### src/rtl/ide_pkg.sv
// Shared types and constants for the Zorro II IDE/boot-ROM cycle responder.
package ide_pkg;

    localparam int unsigned ADDR_HI_W  = 8;
    localparam int unsigned ADDR_MID_W = 5;
    localparam int unsigned ADDR_REG_W = 2;
    localparam int unsigned DA_W       = 3;
    localparam int unsigned CNT_W      = 8;

    // Bit positions within the CPU address; the low decode field starts at A9
    localparam int unsigned LOW_ADDR_BIT = 9;
    localparam int unsigned REGION_BIT   = 15;
    localparam int unsigned CS_SEL_BIT   = 12;
    localparam int unsigned REGION_IDX   = REGION_BIT - LOW_ADDR_BIT;
    localparam int unsigned CS_SEL_IDX   = CS_SEL_BIT - LOW_ADDR_BIT;

    localparam int unsigned DEF_STROBE_CYCLES = 2;
    localparam int unsigned DEF_IORDY_TIMEOUT = 16;
    localparam int unsigned DEF_ROM_WAIT      = 1;

    typedef enum logic [2:0] {
        IDLE   = 3'd0,
        SETUP  = 3'd1,
        STROBE = 3'd2,
        HOLD   = 3'd3,
        ACK    = 3'd4,
        ROM    = 3'd5
    } state_t;

    // Cycle attributes latched when a claimed cycle starts
    typedef struct packed {
        logic            ata;
        logic            cs1;
        logic [DA_W-1:0] da;
        logic            rd;
        logic            rom_rd;
    } cyc_t;

endpackage

### src/rtl/ide_if.sv
// CPU-side and ATA/ROM-side signal bundle for ide_cycle.
interface ide_if;
    import ide_pkg::*;

    logic                  AS_CPU_n;
    logic                  DS_n;
    logic                  RW_n;
    logic [ADDR_HI_W-1:0]  A_HIGH;
    logic [ADDR_MID_W-1:0] A_MID;
    logic [ADDR_REG_W-1:0] A_REG;
    logic [ADDR_HI_W-1:0]  BASE_IDE;
    logic                  IDE_CONFIGURED_n;
    logic                  ROM_EN;
    logic                  IORDY;

    logic [1:0]            IDE_CS_n;
    logic [DA_W-1:0]       IDE_DA;
    logic                  IDE_RD_n;
    logic                  IDE_WR_n;
    logic                  IDE_BUF_OE_n;
    logic                  IDE_BUF_DIR;
    logic                  ROM_OE_n;
    logic                  DTACK_n;
    logic                  IDE_RST_n;

    modport slave (
        input  AS_CPU_n, DS_n, RW_n, A_HIGH, A_MID, A_REG, BASE_IDE,
               IDE_CONFIGURED_n, ROM_EN, IORDY,
        output IDE_CS_n, IDE_DA, IDE_RD_n, IDE_WR_n, IDE_BUF_OE_n,
               IDE_BUF_DIR, ROM_OE_n, DTACK_n, IDE_RST_n
    );

    modport master (
        output AS_CPU_n, DS_n, RW_n, A_HIGH, A_MID, A_REG, BASE_IDE,
               IDE_CONFIGURED_n, ROM_EN, IORDY,
        input  IDE_CS_n, IDE_DA, IDE_RD_n, IDE_WR_n, IDE_BUF_OE_n,
               IDE_BUF_DIR, ROM_OE_n, DTACK_n, IDE_RST_n
    );

endinterface

### src/rtl/ide_cycle_sync2.sv
// Two-flop synchroniser for a single asynchronous level; reset value selectable.
module sync2 #(
    parameter logic RST_VAL = 1'b1
) (
    input  logic clk,
    input  logic rst_n,
    input  logic i_d,
    output logic o_q
);

    logic r_meta;
    logic r_q;

    always_ff @(posedge clk or negedge rst_n) begin
        if (!rst_n) begin
            r_meta <= RST_VAL;
            r_q    <= RST_VAL;
        end else begin
            r_meta <= i_d;
            r_q    <= r_meta;
        end
    end

    assign o_q = r_q;

endmodule

### src/rtl/ide_cycle.sv
// Zorro II responder: decodes cycles at the IDE base and turns them into
// ATA PIO-0 strobes or boot-ROM reads, terminating each with DTACK_n.
module ide_cycle
    import ide_pkg::*;
#(
    parameter int unsigned STROBE_CYCLES = DEF_STROBE_CYCLES,
    parameter int unsigned IORDY_TIMEOUT = DEF_IORDY_TIMEOUT,
    parameter int unsigned ROM_WAIT      = DEF_ROM_WAIT
) (
    input  logic  C7M,
    input  logic  RESET_n,
    ide_if.slave  bus
);

    localparam logic [CNT_W-1:0] STB_LAST = CNT_W'(STROBE_CYCLES - 1);
    localparam logic [CNT_W-1:0] STB_MAX  = CNT_W'(STROBE_CYCLES - 1 + IORDY_TIMEOUT);
    localparam logic [CNT_W-1:0] ROM_LAST = CNT_W'(ROM_WAIT);

    logic w_as;
    logic w_ds;
    logic w_iordy;

    sync2 #(.RST_VAL(1'b1)) u_sync_as (
        .clk(C7M), .rst_n(RESET_n), .i_d(bus.AS_CPU_n), .o_q(w_as)
    );
    sync2 #(.RST_VAL(1'b1)) u_sync_ds (
        .clk(C7M), .rst_n(RESET_n), .i_d(bus.DS_n), .o_q(w_ds)
    );
    sync2 #(.RST_VAL(1'b1)) u_sync_iordy (
        .clk(C7M), .rst_n(RESET_n), .i_d(bus.IORDY), .o_q(w_iordy)
    );

    state_t                       r_state, w_state_nxt;
    logic [CNT_W-1:0]             r_cnt, w_cnt_nxt;
    cyc_t                         r_cyc, w_cyc_nxt, w_dec;
    logic [ADDR_MID_W+ADDR_REG_W-1:0] w_addr;
    logic                         w_hit;
    logic                         w_busy;

    logic [1:0]      r_cs_n,     w_cs_n_nxt;
    logic [DA_W-1:0] r_da,       w_da_nxt;
    logic            r_rd_n,     w_rd_n_nxt;
    logic            r_wr_n,     w_wr_n_nxt;
    logic            r_buf_oe_n, w_buf_oe_n_nxt;
    logic            r_buf_dir,  w_buf_dir_nxt;
    logic            r_rom_oe_n, w_rom_oe_n_nxt;
    logic            r_dtack_n,  w_dtack_n_nxt;
    logic            r_ide_rst_n;

    // Address decode of the current bus inputs (A[15:9])
    assign w_addr = {bus.A_MID, bus.A_REG};
    assign w_hit  = !bus.IDE_CONFIGURED_n && (bus.A_HIGH == bus.BASE_IDE);

    always_comb begin
        w_dec        = '0;
        w_dec.ata    = w_addr[REGION_IDX];
        w_dec.cs1    = w_addr[CS_SEL_IDX];
        w_dec.da     = w_addr[DA_W-1:0];
        w_dec.rd     = bus.RW_n;
        w_dec.rom_rd = !w_addr[REGION_IDX] && bus.RW_n && bus.ROM_EN;
    end

    // Next state and next registered outputs
    always_comb begin
        w_state_nxt   = r_state;
        w_cnt_nxt     = r_cnt;
        w_cyc_nxt     = r_cyc;
        w_buf_dir_nxt = r_buf_dir;

        case (r_state)
            IDLE: begin
                if (!w_as && !w_ds && w_hit) begin
                    w_cyc_nxt     = w_dec;
                    w_buf_dir_nxt = bus.RW_n;
                    w_cnt_nxt     = '0;
                    w_state_nxt   = w_dec.ata ? SETUP : ROM;
                end
            end
            SETUP: begin
                w_cnt_nxt   = '0;
                w_state_nxt = STROBE;
            end
            STROBE: begin
                if ((r_cnt < STB_LAST) || (!w_iordy && (r_cnt < STB_MAX))) begin
                    w_cnt_nxt = r_cnt + CNT_W'(1);
                end else begin
                    w_state_nxt = HOLD;
                end
            end
            HOLD: w_state_nxt = ACK;
            ACK: begin
                if (w_as) begin
                    w_state_nxt = IDLE;
                end
            end
            ROM: begin
                // First ROM cycle is address setup; OE follows for ROM_WAIT cycles
                if (r_cnt < ROM_LAST) begin
                    w_cnt_nxt = r_cnt + CNT_W'(1);
                end else begin
                    w_state_nxt = ACK;
                end
            end
            default: w_state_nxt = IDLE;
        endcase

        if ((r_state != IDLE) && w_as) begin
            w_state_nxt = IDLE;
        end

        w_busy = w_cyc_nxt.ata &&
                 ((w_state_nxt == SETUP) || (w_state_nxt == STROBE) ||
                  (w_state_nxt == HOLD)  || (w_state_nxt == ACK));

        w_cs_n_nxt = 2'b11;
        w_da_nxt   = '0;
        if (w_busy) begin
            w_cs_n_nxt = w_cyc_nxt.cs1 ? 2'b01 : 2'b10;
            w_da_nxt   = w_cyc_nxt.da;
        end

        w_rd_n_nxt     = !((w_state_nxt == STROBE) &&  w_cyc_nxt.rd);
        w_wr_n_nxt     = !((w_state_nxt == STROBE) && !w_cyc_nxt.rd);
        w_buf_oe_n_nxt = !w_busy;
        w_rom_oe_n_nxt = !(w_cyc_nxt.rom_rd &&
                           (((w_state_nxt == ROM) && (w_cnt_nxt != '0)) ||
                            ((w_state_nxt == ACK) && !w_cyc_nxt.ata)));
        w_dtack_n_nxt  = !(w_state_nxt == ACK);
    end

    always_ff @(posedge C7M or negedge RESET_n) begin
        if (!RESET_n) begin
            r_state     <= IDLE;
            r_cnt       <= '0;
            r_cyc       <= '0;
            r_cs_n      <= 2'b11;
            r_da        <= '0;
            r_rd_n      <= 1'b1;
            r_wr_n      <= 1'b1;
            r_buf_oe_n  <= 1'b1;
            r_buf_dir   <= 1'b0;
            r_rom_oe_n  <= 1'b1;
            r_dtack_n   <= 1'b1;
            r_ide_rst_n <= 1'b0;
        end else begin
            r_state     <= w_state_nxt;
            r_cnt       <= w_cnt_nxt;
            r_cyc       <= w_cyc_nxt;
            r_cs_n      <= w_cs_n_nxt;
            r_da        <= w_da_nxt;
            r_rd_n      <= w_rd_n_nxt;
            r_wr_n      <= w_wr_n_nxt;
            r_buf_oe_n  <= w_buf_oe_n_nxt;
            r_buf_dir   <= w_buf_dir_nxt;
            r_rom_oe_n  <= w_rom_oe_n_nxt;
            r_dtack_n   <= w_dtack_n_nxt;
            r_ide_rst_n <= 1'b1;
        end
    end

    assign bus.IDE_CS_n     = r_cs_n;
    assign bus.IDE_DA       = r_da;
    assign bus.IDE_RD_n     = r_rd_n;
    assign bus.IDE_WR_n     = r_wr_n;
    assign bus.IDE_BUF_OE_n = r_buf_oe_n;
    assign bus.IDE_BUF_DIR  = r_buf_dir;
    assign bus.ROM_OE_n     = r_rom_oe_n;
    assign bus.DTACK_n      = r_dtack_n;
    assign bus.IDE_RST_n    = r_ide_rst_n;

endmodule

### src/flat_wrapper.sv
// flat-port wrapper written by rule: the top's interface ports become plain ports
module ide_cycle_flat import ide_pkg::*;
#(
    parameter int unsigned STROBE_CYCLES = DEF_STROBE_CYCLES,
    parameter int unsigned IORDY_TIMEOUT = DEF_IORDY_TIMEOUT,
    parameter int unsigned ROM_WAIT      = DEF_ROM_WAIT
)
  (C7M, RESET_n, bus_AS_CPU_n, bus_DS_n, bus_RW_n, bus_A_HIGH, bus_A_MID, bus_A_REG, bus_BASE_IDE, bus_IDE_CONFIGURED_n, bus_ROM_EN, bus_IORDY, bus_IDE_CS_n, bus_IDE_DA, bus_IDE_RD_n, bus_IDE_WR_n, bus_IDE_BUF_OE_n, bus_IDE_BUF_DIR, bus_ROM_OE_n, bus_DTACK_n, bus_IDE_RST_n);
  ide_if bus_i ();
  input  logic C7M;
  input  logic RESET_n;
  input wire logic [$bits(bus_i.AS_CPU_n)-1:0] bus_AS_CPU_n;
  input wire logic [$bits(bus_i.DS_n)-1:0] bus_DS_n;
  input wire logic [$bits(bus_i.RW_n)-1:0] bus_RW_n;
  input wire logic [$bits(bus_i.A_HIGH)-1:0] bus_A_HIGH;
  input wire logic [$bits(bus_i.A_MID)-1:0] bus_A_MID;
  input wire logic [$bits(bus_i.A_REG)-1:0] bus_A_REG;
  input wire logic [$bits(bus_i.BASE_IDE)-1:0] bus_BASE_IDE;
  input wire logic [$bits(bus_i.IDE_CONFIGURED_n)-1:0] bus_IDE_CONFIGURED_n;
  input wire logic [$bits(bus_i.ROM_EN)-1:0] bus_ROM_EN;
  input wire logic [$bits(bus_i.IORDY)-1:0] bus_IORDY;
  output wire logic [$bits(bus_i.IDE_CS_n)-1:0] bus_IDE_CS_n;
  output wire logic [$bits(bus_i.IDE_DA)-1:0] bus_IDE_DA;
  output wire logic [$bits(bus_i.IDE_RD_n)-1:0] bus_IDE_RD_n;
  output wire logic [$bits(bus_i.IDE_WR_n)-1:0] bus_IDE_WR_n;
  output wire logic [$bits(bus_i.IDE_BUF_OE_n)-1:0] bus_IDE_BUF_OE_n;
  output wire logic [$bits(bus_i.IDE_BUF_DIR)-1:0] bus_IDE_BUF_DIR;
  output wire logic [$bits(bus_i.ROM_OE_n)-1:0] bus_ROM_OE_n;
  output wire logic [$bits(bus_i.DTACK_n)-1:0] bus_DTACK_n;
  output wire logic [$bits(bus_i.IDE_RST_n)-1:0] bus_IDE_RST_n;
  assign bus_i.AS_CPU_n = bus_AS_CPU_n;
  assign bus_i.DS_n = bus_DS_n;
  assign bus_i.RW_n = bus_RW_n;
  assign bus_i.A_HIGH = bus_A_HIGH;
  assign bus_i.A_MID = bus_A_MID;
  assign bus_i.A_REG = bus_A_REG;
  assign bus_i.BASE_IDE = bus_BASE_IDE;
  assign bus_i.IDE_CONFIGURED_n = bus_IDE_CONFIGURED_n;
  assign bus_i.ROM_EN = bus_ROM_EN;
  assign bus_i.IORDY = bus_IORDY;
  assign bus_IDE_CS_n = bus_i.IDE_CS_n;
  assign bus_IDE_DA = bus_i.IDE_DA;
  assign bus_IDE_RD_n = bus_i.IDE_RD_n;
  assign bus_IDE_WR_n = bus_i.IDE_WR_n;
  assign bus_IDE_BUF_OE_n = bus_i.IDE_BUF_OE_n;
  assign bus_IDE_BUF_DIR = bus_i.IDE_BUF_DIR;
  assign bus_ROM_OE_n = bus_i.ROM_OE_n;
  assign bus_DTACK_n = bus_i.DTACK_n;
  assign bus_IDE_RST_n = bus_i.IDE_RST_n;
  ide_cycle #(.STROBE_CYCLES(STROBE_CYCLES), .IORDY_TIMEOUT(IORDY_TIMEOUT), .ROM_WAIT(ROM_WAIT)) u_core (.C7M(C7M), .RESET_n(RESET_n), .bus(bus_i));
endmodule
### config.mk
export PLATFORM = asap7
export DESIGN_NAME = ide_cycle_flat
export DESIGN_NICKNAME = d
export VERILOG_FILES = /design/src/rtl/ide_pkg.sv /design/src/rtl/ide_if.sv /design/src/rtl/ide_cycle_sync2.sv /design/src/rtl/ide_cycle.sv /design/src/flat_wrapper.sv
export SDC_FILE = /design/constraint.sdc
export NUM_CORES = 1
export LEC_CHECK = 0
export BUFFER_PORTS_ARGS = -buffer_cell BUFx2_ASAP7_75t_R
export CAP_MARGIN = 20
export CELL_PAD_IN_SITES_DETAIL_PLACEMENT = 0
export CELL_PAD_IN_SITES_GLOBAL_PLACEMENT = 1
export CORE_UTILIZATION = 43
export CORNER = BC
export CTS_CLUSTER_SIZE = 28
export DETAILED_ROUTE_END_ITERATION = 10
export HOLD_SLACK_MARGIN = 8.0
export MAX_ROUTING_LAYER = M5
export PLACE_DENSITY_LB_ADDON = 0.3
export SYNTH_ARGS = -nofsm -noshare
export SYNTH_HDL_FRONTEND = slang
export SYNTH_SLANG_ARGS = --single-unit
### constraint.sdc
# times in ps, capacitances in fF
create_clock -name C7M -period 263 [get_ports C7M]
set_clock_uncertainty 15 [all_clocks]
set_input_delay 0 -clock C7M [delete_from_list [all_inputs] [get_ports C7M]]
set_output_delay 0 -clock C7M [all_outputs]
set_load 2 [all_outputs]
**After elaboration in Yosys (flattened, before gate mapping)**

Index checks and enable logic that the tools add are counted.

- Register bits after elaboration: 36
- Word-level logic and storage cells: 86
- Output and inout port bits: 12

- Reduce and logical (&&, ||, !) cells: 34
- Mux-type cells: 16
- $lt $le $gt $ge: 2
- Add/sub/neg operators: 1
- Equal/unequal tests: 11

Operator list:

| kind | count |
|---|---|
| one-hot mux 8 bit (4 select lines) | 1 |
| two-way mux 8 bit | 3 |
| two-way mux 3 bit | 7 |
| one-hot mux 3 bit (6 select lines) | 1 |
| two-way mux 7 bit | 2 |
| logical AND 1 bit | 13 |
| == test 3 x 2 -> 1 bit (second input constant) | 4 |
| == test 3 bit (second input constant) | 4 |
| logical NOT 1 bit | 12 |
| adder 8 x 1 -> 8 bit (second input constant) | 1 |
| == test 8 bit | 1 |
| < comparator 8 x 1 -> 1 bit (second input constant) | 1 |
| < comparator 8 x 5 -> 1 bit (second input constant) | 1 |
| nonzero test 8 bit | 1 |
| == test 3 x 1 -> 1 bit (second input constant) | 2 |
| logical OR 1 bit | 5 |
| two-way mux 2 bit | 2 |
| logical NOT 3 bit | 1 |
| nonzero test 3 bit | 1 |
| AND reduction 2 bit | 1 |

**Logic depth before layout (Yosys ltp)**

- Word-level depth: 12
- Mapped depth: 10

**Hierarchy**

From an unflattened synthesis, not the netlist that was laid out.

- Cell total of the unflattened synthesis: 192
- Area, all modules: 28.373 um^2

By module, submodules not included:

| module | times used | seq. area each (um^2) | cells an instance | area each (um^2) |
|---|---|---|---|---|
| ide_cycle | 1 | 11.372 | 177 | 25.530 |
| sync2 | 3 | 0.758 | 5 | 0.948 |

**Worst setup path after synthesis**

OpenSTA, ideal clock, no wires.

- Kind: flip-flop to flip-flop
- Start: register u_core.r_state[2]
- End: register u_core.r_cs_n[0], in the netlist u_core.bus.IDE_CS_n[0]
- Library setup time: 14.6 ps
- Slack: 11.5 ps
- Required time: 233.4 ps
- Period minus slack after synthesis: 251.5 ps
- Cell stages (with the launch flop): 11
- Path buffers: 2
- Data arrival time: 221.9 ps
- Cell sequence: DFFASRHQNx1 -> BUFx2 -> INVx1 -> OR3x1 -> OR3x1 -> BUFx6f -> AOI22x1 -> NOR3x1 -> OA21x2 -> INVx3 -> OR2x2

- Cells in the longest elaborated chain, start to end: 9

RTL lines:

| element | RTL line | source |
|---|---|---|
| start, declared | ide_cycle.sv:33 | `state_t r_state, w_state_nxt;` |
| start signal, assigned | ide_cycle.sv:146 | `r_state <= w_state_nxt;` |
| == test 3 bit, or another cell as far along | ide_cycle.sv:70 | `case (r_state)` |
| one-hot mux 3 bit (6 select lines) / logical AND 1 bit (equally long branches) | ide_cycle.sv:70, ide_cycle.sv:107 |  |
| two-way mux 3 bit * | ide_cycle.sv:107 | `if ((r_state != IDLE) && w_as) begin` |
| via u_core.w_state_nxt[0] | ide_cycle.sv:33 |  |
| == test 3 x 1 -> 1 bit / == test 3 x 2 -> 1 bit (equally long branches) | ide_cycle.sv:112 | `((w_state_nxt == SETUP) \|\| (w_state_nxt == STROBE) \|\|` |
| logical OR 1 bit (2 in series) | ide_cycle.sv:112 |  |
| logical OR 1 bit * | ide_cycle.sv:113 | `(w_state_nxt == HOLD) \|\| (w_state_nxt == ACK));` |
| logical AND 1 bit * | ide_cycle.sv:111 | `w_busy = w_cyc_nxt.ata &&` |
| two-way mux 2 bit * | ide_cycle.sv:117 | `if (w_busy) begin` |
| via u_core.w_cs_n_nxt[0] | ide_cycle.sv:40 | `logic [1:0] r_cs_n, w_cs_n_nxt;` |
| end signal, assigned | ide_cycle.sv:149 | `r_cs_n <= w_cs_n_nxt;` |
| end, declared | ide_cycle.sv:40 |  |

Mark *: on every way through the listed nets, which the timed path passes. The rest lies on a longest branch.
A chain may end at the register's enable or synchronous reset.

==> results.json <==
{
  "status": "finished clean",
  "num_rows": 28,
  "final_nets": 349,
  "cp.required_ps": 274,
  "fin_crit_ps": 253.5,
  "crit_type": "flop to flop",
  "r2r_end": "u_core.bus.IDE_DA[1]$_DFF_PN0_",
  "grt_setup_unrepaired": "no",
  "p_per_area_nw_per_um2": 13500,
  "fmax_mhz": 3945,
  "clock_latency_ps": 38,
  "syn_area_per_cell_um2": 0.1466,
  "fp.dieH_um": 9.678,
  "ant_nets": 0,
  "clkTransAtPathRegs_ps": 25,
  "grt_pass1_vias": 1970,
  "worst_slack_ps": 9.516,
  "routed_wl_um": 480,
  "max_slew.worst_pin.slew_ps": 132.6,
  "overflow": 0,
  "firstDrtPassIters": 2,
  "grt_max_degree": 37,
  "drt_iter0_drc": 32,
  "antenna_cells": 0,
  "synth_ff_type": "DFFASRHQNx1",
  "endpoint": "u_core.bus.IDE_DA[1]$_DFF_PN0_",
  "start_util": 0.4405,
  "die_area_um2": 93.66,
  "vias": 1960,
  "hp-class": "input pin to flop",
  "yosys-top-cells-count": "INVx1 (38), DFFASRHQNx1 (36), NAND2x1 (14), OA21x2 (11), OR3x1 (10)",
  "async_flop_share": 1.000,
  "drive_gt1_frac": 0.4608,
  "p_leak_uw": 0.02022,
  "arrival_ps": 264,
  "cts_buffers": 5,
  "r2r_cells": 8,
  "rr_startpoint": "u_core.u_sync_as.o_q$_DFF_PN1_",
  "dpl.hpwl_um": 316.7,
  "ios": 43,
  "track_usage": 0.09089,
  "die_x_um": 9.678,
  "placeableCoreArea_um2": 57.56,
  "place_congestion": 0.5473,
  "dp_slack_ps": 17.18,
  "synthDistinctLibCells": 29,
  "cp-end-kind": "flop",
  "reg2reg_slack_ps": 10,
  "cts_sinks": 36,
  "startpoint_type": "flop",
  "ir_drop_v": 0.002975,
  "slew-limit-headroom": 0.5857,
  "yosysWarnings": 1,
  "synth_cells": 173,
  "clockBufferDepth": 2,
  "startpoint": "u_core.u_sync_as.o_q$_DFF_PN1_",
  "htree_levels": 2,
  "grt_pass1_wl_um": 816,
  "wl_per_cell_um": 1.280,
  "cts_tree": "done",
  "hold_viol": 0,
  "clockRootBuffer": "BUFx2",
  "post-route-period-util": 0.9638,
  "finalSetupTns_ps": 0,
  "yosysMostFrequentCell": "INVx1",
  "n_fill_cell": 319,
  "netlist.area_leader.share": 0.5382,
  "yosys.area.top_type": "DFFASRHQNx1",
  "stdcell_count": 375,
  "drv_cap": 0,
  "vias_per_cell": 5.227,
  "setup_viol": 0,
  "syn_to_final_growth_pct": 45.14,
  "port_buffers": 40,
  "synth_area_um2": 25.36,
  "netlist_top_cells_area": "DFFASRHQNx1 (54%), INVx1 (6.6%), NAND2x1 (4.8%)",
  "ys_ff_latch": 36,
  "placed_cells": 307,
  "final_max_slew_viol_count": 0,
  "critPathMaxFanout": 18,
  "drc_errors": 0,
  "yosysSeqAreaShare": 0.5382
}
## power breakdown
part	leakage [uW]	switching [uW]	internal, uW
Combinational	0.0155	74.7	79.3
Clock	0.000478	68.0	49.9
Sequential	0.00427	19.2	205
## state kept, by name, summed over array words and instances, names as in the netlist, 2 cells and up
signal               count
u_core.r_cnt             8
u_core.r_cyc             7
u_core.bus.IDE_DA        3
u_core.r_state           3
u_core.bus.IDE_CS_n      2
## layout by cell type, fill, tap and decap left out, types with 7 or more instances in the layout
| master | Yosys | layout |
|---|---|---|
| BUFx2 | 5 | 106 |
| NAND2x1 | 14 | 14 |
| DFFASRHQNx1 | 36 | 36 |
| OA21x2 | 11 | 11 |
| OR3x1 | 10 | 10 |
| AND2x2 | 8 | 8 |
| BUFx3 | 0 | 7 |
| TIEHIx1 | 1 | 37 |
| INVx1 | 38 | 38 |
## stage by stage
| stage | util | area, um^2 | total power, uW | hold WS (ps) |
|---|---|---|---|---|
| 2_1_floorplan | - | 26.93 | 324.3 | -40.79 |
| 3_5_place_dp | 0.5512 | 31.73 | 364.9 | -13.89 |
| 5_1_grt | 0.6393 | 36.80 | 513.4 | 8.086 |
| 6_report | 0.6393 | 36.80 | 496.7 | 9.344 |
| 3_3_place_gp | 0.5512 | 31.73 | 364.3 | -13.94 |
| 4_1_cts | 0.6393 | 36.80 | 497.8 | 8.108 |
## how the worst min path moves through the flow
| stage | slack [ps] | endpoint | from | depth (start not counted) |
|---|---|---|---|---|
| 2_1_floorplan | -41 | u_core.bus.DTACK_n$_DFF_PN1_ | RESET_n | 0 |
| 3_3_place_gp | -14 | u_core.u_sync_iordy.r_meta$_DFF_PN1_ | bus_IORDY | 1 |
| 3_5_place_dp | -14 | u_core.u_sync_iordy.r_meta$_DFF_PN1_ | bus_IORDY | 1 |
| 4_1_cts | 8 | u_core.r_cyc[5]$_DFF_PN0_ | bus_A_MID[1] | 6 |
| 5_1_grt | 8 | u_core.r_cyc[5]$_DFF_PN0_ | bus_A_MID[1] | 6 |
| 6_report | 9 | u_core.r_cyc[5]$_DFF_PN0_ | bus_A_MID[1] | 6 |
## routing by layer
layer / wire length, um / share of wire / track usage / up-vias
M7: 0 / 0 / - / -
M6: 0 / 0 / - / 0
M5: 19 / 0.040 / 0.02818 / 0
M4: 37 / 0.077 / 0.02748 / 21
M3: 245 / 0.51 / 0.1448 / 94
M2: 178 / 0.37 / 0.1412 / 1039
M1: - / - / - / 806
## area by class of cell
| cell class | count | area, um^2 | area share |
|---|---|---|---|
| Inverter | 40 | 1.793 | 0.04873 |
| Sequential cell | 36 | 13.65 | 0.3708 |
| Tap cell | 56 | 1.633 | 0.04437 |
| Tie cell | 37 | 1.618 | 0.04398 |
| Clock buffer | 7 | 0.6124 | 0.01664 |
| Multi-Input combinational cell | 90 | 9.360 | 0.2544 |
| Timing Repair Buffer | 108 | 8.048 | 0.2187 |
| Clock inverter | 1 | 0.08748 | 0.002377 |
## cell families (layout without fill, tap and decap cells)
kind of cell / count (synthesis) / in the layout / share of synthesized area
DFF: 36 / 36 / 0.5382
other: 1 / 37 / 0.001725
xor gates and xnor gates: 6 / 6 / 0.03795
adders and majority gates: 1 / 1 / 0.005175
and+or+nand+nor: 55 / 55 / 0.2007
AOI/OAI and AO/OA: 28 / 28 / 0.1254
buffers and inverters: 46 / 156 / 0.09086
## repair_timing
action,4_1_cts,5_1_grt
setup buffers,0,0
hold endpoints to repair,57,0
resized for setup,0,0
hold buffers,60,0
## critical path, cell delays in order, from the launching register on
cell and delay, ps:
DFFASRHQNx1 46, INVx1 14, OR5x1 39, OR3x1 29
BUFx6f 21, NAND2x1 11, OA21x2 19, OA21x2 24
AND2x2 19
(Power assumes the default switching activity.)
